--- src/rtl/mult_pipe.sv ---
// Fully pipelined XLEN x XLEN multiplier covering MUL/MULH/MULHSU/MULHU.
// Each stage folds NUM_BITS multiplier bits into the running product; tags ride along.
module mult_pipe #(
    parameter int XLEN      = 32,
    parameter int NUM_STAGE = 4,
    parameter int TAG_W     = 6
) (
    input  logic                               clock,
    input  logic                               reset_n,
    input  logic                               flush,
    input  logic                               in_valid,
    output logic                               in_ready,
    input  logic [1:0]                         in_func,
    input  logic [XLEN-1:0]                    in_a,
    input  logic [XLEN-1:0]                    in_b,
    input  logic [TAG_W-1:0]                   in_tag,
    output logic                               out_valid,
    input  logic                               out_ready,
    output logic [XLEN-1:0]                    out_result,
    output logic [TAG_W-1:0]                   out_tag,
    output logic [$clog2(NUM_STAGE+1)-1:0]     occupancy
);
    localparam int W2    = 2 * XLEN;
    localparam int NB    = W2 / NUM_STAGE;
    localparam int OCC_W = $clog2(NUM_STAGE + 1);

    logic [NUM_STAGE-1:0] valid_q;
    logic [1:0]           func_q   [NUM_STAGE];
    logic [TAG_W-1:0]     tag_q    [NUM_STAGE];
    logic [W2-1:0]        mcand_q  [NUM_STAGE];
    logic [W2-1:0]        mplier_q [NUM_STAGE];
    logic [W2-1:0]        prod_q   [NUM_STAGE];

    logic [NUM_STAGE-1:0] src_valid;
    logic [1:0]           src_func   [NUM_STAGE];
    logic [TAG_W-1:0]     src_tag    [NUM_STAGE];
    logic [W2-1:0]        src_mcand  [NUM_STAGE];
    logic [W2-1:0]        src_mplier [NUM_STAGE];
    logic [W2-1:0]        src_prod   [NUM_STAGE];
    logic [W2-1:0]        nxt_mcand  [NUM_STAGE];
    logic [W2-1:0]        nxt_mplier [NUM_STAGE];
    logic [W2-1:0]        nxt_prod   [NUM_STAGE];

    logic [NUM_STAGE-1:0] adv;
    logic                 all_full;
    logic                 a_signed;
    logic                 b_signed;
    logic [W2-1:0]        a_ext;
    logic [W2-1:0]        b_ext;
    logic                 accept;
    logic                 drain;
    logic [OCC_W-1:0]     occ_q;

    // Valid/ready: a transfer happens on an edge where valid and ready are both high;
    // ready never depends on valid. Stage k may load whenever it is empty or every
    // stage downstream of it can move, so an empty stage always accepts.
    always_comb begin
        all_full = 1'b1;
        adv      = '0;
        for (int k = NUM_STAGE - 1; k >= 0; k--) begin
            all_full = all_full & valid_q[k];
            adv[k]   = !all_full || out_ready;
        end
    end

    always_comb begin
        a_signed = (in_func == 2'b01) || (in_func == 2'b10);
        b_signed = (in_func == 2'b01);
        a_ext    = {{XLEN{a_signed & in_a[XLEN-1]}}, in_a};
        b_ext    = {{XLEN{b_signed & in_b[XLEN-1]}}, in_b};
    end

    always_comb begin
        src_valid     = '0;
        src_valid[0]  = in_valid;
        src_func[0]   = in_func;
        src_tag[0]    = in_tag;
        src_mcand[0]  = a_ext;
        src_mplier[0] = b_ext;
        src_prod[0]   = '0;
        for (int k = 1; k < NUM_STAGE; k++) begin
            src_valid[k]  = valid_q[k-1];
            src_func[k]   = func_q[k-1];
            src_tag[k]    = tag_q[k-1];
            src_mcand[k]  = mcand_q[k-1];
            src_mplier[k] = mplier_q[k-1];
            src_prod[k]   = prod_q[k-1];
        end
        for (int k = 0; k < NUM_STAGE; k++) begin
            nxt_prod[k]   = src_prod[k] + W2'(src_mplier[k][NB-1:0]) * src_mcand[k];
            nxt_mplier[k] = src_mplier[k] >> NB;
            nxt_mcand[k]  = src_mcand[k] << NB;
        end
    end

    always_ff @(posedge clock or negedge reset_n) begin
        if (!reset_n) begin
            valid_q <= '0;
            for (int k = 0; k < NUM_STAGE; k++) begin
                func_q[k]   <= '0;
                tag_q[k]    <= '0;
                mcand_q[k]  <= '0;
                mplier_q[k] <= '0;
                prod_q[k]   <= '0;
            end
        end else begin
            for (int k = 0; k < NUM_STAGE; k++) begin
                if (flush) begin
                    valid_q[k] <= 1'b0;
                end else if (adv[k]) begin
                    valid_q[k] <= src_valid[k];
                end
                // Data follows adv even during flush; the cleared valid masks it.
                if (adv[k]) begin
                    func_q[k]   <= src_func[k];
                    tag_q[k]    <= src_tag[k];
                    mcand_q[k]  <= nxt_mcand[k];
                    mplier_q[k] <= nxt_mplier[k];
                    prod_q[k]   <= nxt_prod[k];
                end
            end
        end
    end

    assign accept = in_valid && adv[0] && !flush;
    assign drain  = valid_q[NUM_STAGE-1] && out_ready;

    always_ff @(posedge clock or negedge reset_n) begin
        if (!reset_n) begin
            occ_q <= '0;
        end else if (flush) begin
            occ_q <= '0;
        end else if (accept && !drain) begin
            occ_q <= occ_q + OCC_W'(1);
        end else if (drain && !accept) begin
            occ_q <= occ_q - OCC_W'(1);
        end
    end

    assign in_ready   = adv[0];
    assign out_valid  = valid_q[NUM_STAGE-1];
    assign out_tag    = tag_q[NUM_STAGE-1];
    assign out_result = (func_q[NUM_STAGE-1] == 2'b00) ? prod_q[NUM_STAGE-1][XLEN-1:0]
                                                       : prod_q[NUM_STAGE-1][W2-1:XLEN];
    assign occupancy  = occ_q;

endmodule

--- config.mk ---
export PLATFORM = ihp-sg13g2
export DESIGN_NAME = mult_pipe
export DESIGN_NICKNAME = d
export VERILOG_FILES = /design/src/rtl/mult_pipe.sv
export SDC_FILE = /design/constraint.sdc
export NUM_CORES = 2
export LEC_CHECK = 0
export BUFFER_PORTS_ARGS = -buffer_cell sg13g2_buf_2
export CAP_MARGIN = 20
export CORE_MARGIN = 24
export CORE_UTILIZATION = 50
export CTS_CLUSTER_DIAMETER = 120
export CTS_CLUSTER_SIZE = 6
export DETAILED_ROUTE_END_ITERATION = 7
export SYNTH_ARGS = -nofsm -noshare
export SYNTH_HDL_FRONTEND = slang
export SYNTH_SLANG_ARGS = --single-unit
--- constraint.sdc ---
create_clock -name clock -period 6.3 [get_ports clock]
set_input_delay 0.315 -clock clock [delete_from_list [all_inputs] [get_ports clock]]
set_output_delay 0.315 -clock clock [all_outputs]
set_load 0.05 [all_outputs]
# After elaboration in Yosys (flattened, before gate mapping)
# Cells that the tools add are included.
totals:
  in_bits: 77
  elab_cells: 74
  out_inout_bits: 43
  regBits: 395
classes:
  eq_ne: 2
  n_bitwise: 5
  addsub: 5
  n_reduce_logical: 23
  n_mul: 4
  n_mux: 12
op_table:
  columns: ["op", "count"]
  rows:
  - ["adder 64 bit", 3]
  - ["multiplier 17 x 33 -> 50 bit", 1]
  - ["multiplier 16 x 48 -> 48 bit", 1]
  - ["multiplier 16 x 32 -> 32 bit", 1]
  - ["2-to-1 mux 32 bit", 1]
  - ["multiplier 1 x 16 -> 16 bit", 1]
  - ["2-to-1 mux 3 bit", 3]
  - ["2-to-1 mux 1 bit", 8]
  - ["nonzero test 2 bit", 4]
  - ["zero test 1 bit", 7]
  - ["bitwise AND 1 bit", 5]
  - ["logical AND 1 bit", 5]
  - ["logical OR 1 bit", 5]
  - ["adder 3 x 1 -> 3 bit, second input constant", 1]
  - ["nonzero test 3 bit", 1]
  - ["subtractor 3 x 1 -> 3 bit, second input constant", 1]
  - ["equality test 2 x 1 -> 1 bit, second input constant", 1]
  - ["equality test 2 bit, second input constant", 1]
  - ["zero test 2 bit", 1]

# Logic depth before layout (Yosys ltp)
depth:
  depth_word: 12
  depth_mapped: 53
  depth_no_buf: 37

# Worst setup path before layout
# Ideal clock, no wire load.
synth_path:
  path_kind: "register to register"
  startpoint: "reg mplier_q[198] (netlist bit)"
  endpoint: "reg prod_q[191] (netlist bit)"
  arrival_ps: 5219
  setup_ps: 122
  slack_ps: 959
  required_ps: 6178
  synth_period_minus_slack_ps: 5341
  n_path_buf: 11
  path_stages_with_launch: 49
  path_cell_list: "dfrbpq_1 > buf_8 > buf_8 > nand2_1 > o21ai_1 > nand2_1 > xor2_1 > xnor2_1 > or3_1 > buf_4 > and4_1 > buf_2 > or2_1 > buf_2 > mux2_1 > buf_2 > mux2_1 > nor4_1 > [... 13 more ...] > a21oi_2 > or4_1 > a221oi_1 > o21ai_1 > nand2b_1 > nand2b_1 > a21oi_1 > buf_4 > nand2_1 > a21oi_1 > o21ai_1 > xnor2_1 > buf_4 > and3_2 > nor2b_1 > a22oi_1 > xnor2_1 > mux2_1"
synth_via:
  elab_chain_cells: 2
synth_lines:
  columns: ["element", "line_no", "source"]
  rows:
  - ["start: declaration", "31", "logic [W2-1:0] mplier_q [NUM_STAGE];"]
  - ["start signal: indexed assignment", "118", "mplier_q[k] <= nxt_mplier[k];"]
  - ["multiplier 16 x 48 -> 48 bit", "90", "nxt_prod[k] = src_prod[k] + W2'(src_mplier[k][NB-1:0]) * src_mcand[k];"]
  - ["adder 64 bit", "90", null]
  - ["end signal: indexed assignment", "119", "prod_q[k] <= nxt_prod[k];"]
  - ["end: declaration", "32", "logic [W2-1:0] prod_q [NUM_STAGE];"]
# Every way passes these cells.
# A chain may end at the register's enable or synchronous reset.

# Worst setup path after layout
layout_path:
  startpoint: "reg mcand_q[211] (netlist bit)"
  endpoint: "reg prod_q[191] (netlist bit)"
layout_via:
  elab_chain_cells: 2
layout_lines:
  columns: ["element", "line_no", "source"]
  rows:
  - ["start: declaration", "30", "logic [W2-1:0] mcand_q [NUM_STAGE];"]
  - ["start signal: indexed assignment", "117", "mcand_q[k] <= nxt_mcand[k];"]
  - ["multiplier 16 x 48 -> 48 bit", "90", null]
  - ["adder 64 bit", "90", null]
# Every way passes these cells.

==> impl_results.md <==
* Final clock skew at 0.0536 ns
* Post-Syn Instances at 12,901
* Slew headroom at 78.7%
* Commonest non-fill, non-tap cell in the layout: nand2_1
* Slowest Stage Delay on Critical Path at 0.23 ns
* Die area at 348,000 sq um
* Die width at 590 um
* First-pass GRT wire length at 496,000 um
* Failing checks: max-fanout violations
* Initial Utilization at 50.5%
* DRT iter0 DRCs at 5,764
* Synthesized flop and latch total at 380
* TAP cells at 0
* Worst hold slack at 0.159 ns
* Routed wire per std cell at 25.8 um
* Antenna-violating nets left at 0
* # port buffers at 119
* Cell mode on critical path: o21ai_1
* Final Cycle Share at 96.4%
* Gr ovfl total at 0
* Syn avg cell area at 11.4 sq um
* Share of layout cells above drive strength 1 at 4.70%
* Largest net degree at the start of global routing at 17
* Status: finished, violations left
* CP max-delay cell: o21ai_1
* Min-Delay Path Class: in2reg
* FF+latch area at 18,600 sq um
* Nets at 12,891
* CP bufs+invs at 9
* Via count at 82,246
* Overall routing resource usage at 11.6%
* Maxcap violations at 0
* Initial antenna violation count at 1
* ANT cells at 0
* Fin cells at 12,832
* Final setup TNS at 0 ns
* Syn_nets at 12,978
* Clk root buf: buf_16
* Gpl congestion at 0.518
* Core Util, Final at 50.9%
* Max-fanout violation count at 1
* Post-Syn Area at 147,000 sq um
* Setup crit end kind: flop
* Startpoint types: flop
* Ys Warns at 1
* Fillers at 17,666
* CP Max Fanout at 8
* Final setup fails at 0
* Area taken by multi-input logic gates at 111,000 sq um
* Delay-heaviest family, CP: compound AO/OA/AOI/OAI gates
* Final WL at 331,000 um
* Critical path type: reg2reg
* Unrepaired setup endpoints after global routing: true
* Top achievable clock speed at 165 MHz
* Final max-slew violation count at 0
* Max clock buf depth at 3
* Die height at 590 um
* Area delta synth->final at 0.877%
* Number of global-route vias before repair at 75,470
* Most frequent cells in the layout: nand2_1, xnor2_1, o21ai_1
* CP required at 6.51 ns
* DRC violations left at 0
* Top_reg_cell synth: dfrbpq_1
* Register area share after synthesis at 12.7%
* Synth cell types at 40
* Minimum clock period at 6.08 ns
* DR vias/cell at 6.41
* Max H-tree Level at 4
* Critical path arrival at 6.28 ns
* First-pass DRT Iterations at 5
* CTS Buf Count at 82
* I/O pin cnt at 120
* Worst-Skew Late Latency at 0.37 ns
* Hold Fails Final Rpt at 0
* Cell Rows at 142
* Clock Sinks at 380
* Detailed Place HPWL at 280,000 um
* Placed cells at 12,341
* Reg clk slew, reported paths at 0.02 ns
* CTS tree: done
* Worst-Margin Slew at 0.534 ns
* Core Box Area at 291,000 sq um
-- layer usage --
metal	GRT usage, %	vias to the layer above	wire length [um]
Metal5	0.0233	-	457
Metal2	27.2	37095	161000
Metal4	0.307	49	18400
Metal3	19.6	2997	151000
Metal1	-	42105	-
-- Yosys cell counts, drive strengths merged, types with 56 or more instances --
cell       n  area [sq um]
a21o     305          3880
a21oi    817          7530
a221oi   134          1950
a22oi    253          2740
and2     381          3460
and3      70           889
buf     1616         15300
dfrbpq   380         18600
inv      331          1800
mux2     289          5250
nand2   2076         15100
nand2b   243          2200
nand3    254          2300
nand3b    56           711
nand4    189          2060
nor2     834          6060
nor2b    165          1500
nor3     174          1600
nor4      60           719
o21ai   1312         11900
or2      312          2830
or3       67           851
xnor2   1913         27800
xor2     622          9030
-- timing repair --
item	in CTS	in global routing
setup endpoints to repair	5	22
pin swaps	12	299
setup buffers	17	372
resized for setup	6	184
hold buffers	0	0
cloned	0	0
-- stage by stage --
stage               setup WS (ns)  area (sq um)
global route               -0.248        148000
finish                      0.225        148000
detailed placement        -0.0353        140000
CTS                       0.00188        144000
global placement           0.0963        140000
floorplan                   0.959        147000
-- final timing paths --
kind | from | to | slack, ns | cells past startpoint
max in group asynchronous | reset_n | mcand_q[238] | 4.46 | 7
worst min-delay path | in_tag[4] | src_tag[16] | 0.16 | 2
worst max register to register | mcand_q[211] | prod_q[191] | 0.22 | 43
worst max-delay path | mcand_q[211] | prod_q[191] | 0.22 | 43
min in group asynchronous | reset_n | prod_q[152] | 0.21 | 1
worst min register to register | prod_q[157] | prod_q[93] | 0.28 | 1
-- state kept, by name, indices dropped and copies added (netlist names) --
signal and count:
mplier_q 19, out_tag 6, src_tag 18, func_q 8, prod_q 241, valid_q 4
occupancy 3, mcand_q 81
-- kinds of logic (layout without fill, tap and decap cells) --
group | count (synthesis) | in the layout | synth area share [%]
simple gates | 4928 | 4928 | 27.9
mux | 290 | 290 | 3.60
flops | 380 | 380 | 12.7
xor+xnor | 2535 | 2535 | 25.1
compound gates | 2821 | 2821 | 19.1
buf+inv | 1947 | 1878 | 11.6
-- area by class of cell --
type / instances / area share, %
timing repair buffer: 1445 / 7.87
inverter: 331 / 1.22
sequential: 380 / 12.6
clock inverter: 4 / 0.0184
clock buffer: 98 / 2.99
multi-input combinational: 10574 / 75.3
Power is not shown: default switching activity piles up to over one toggle a cycle in this logic, so the estimate is an artifact.
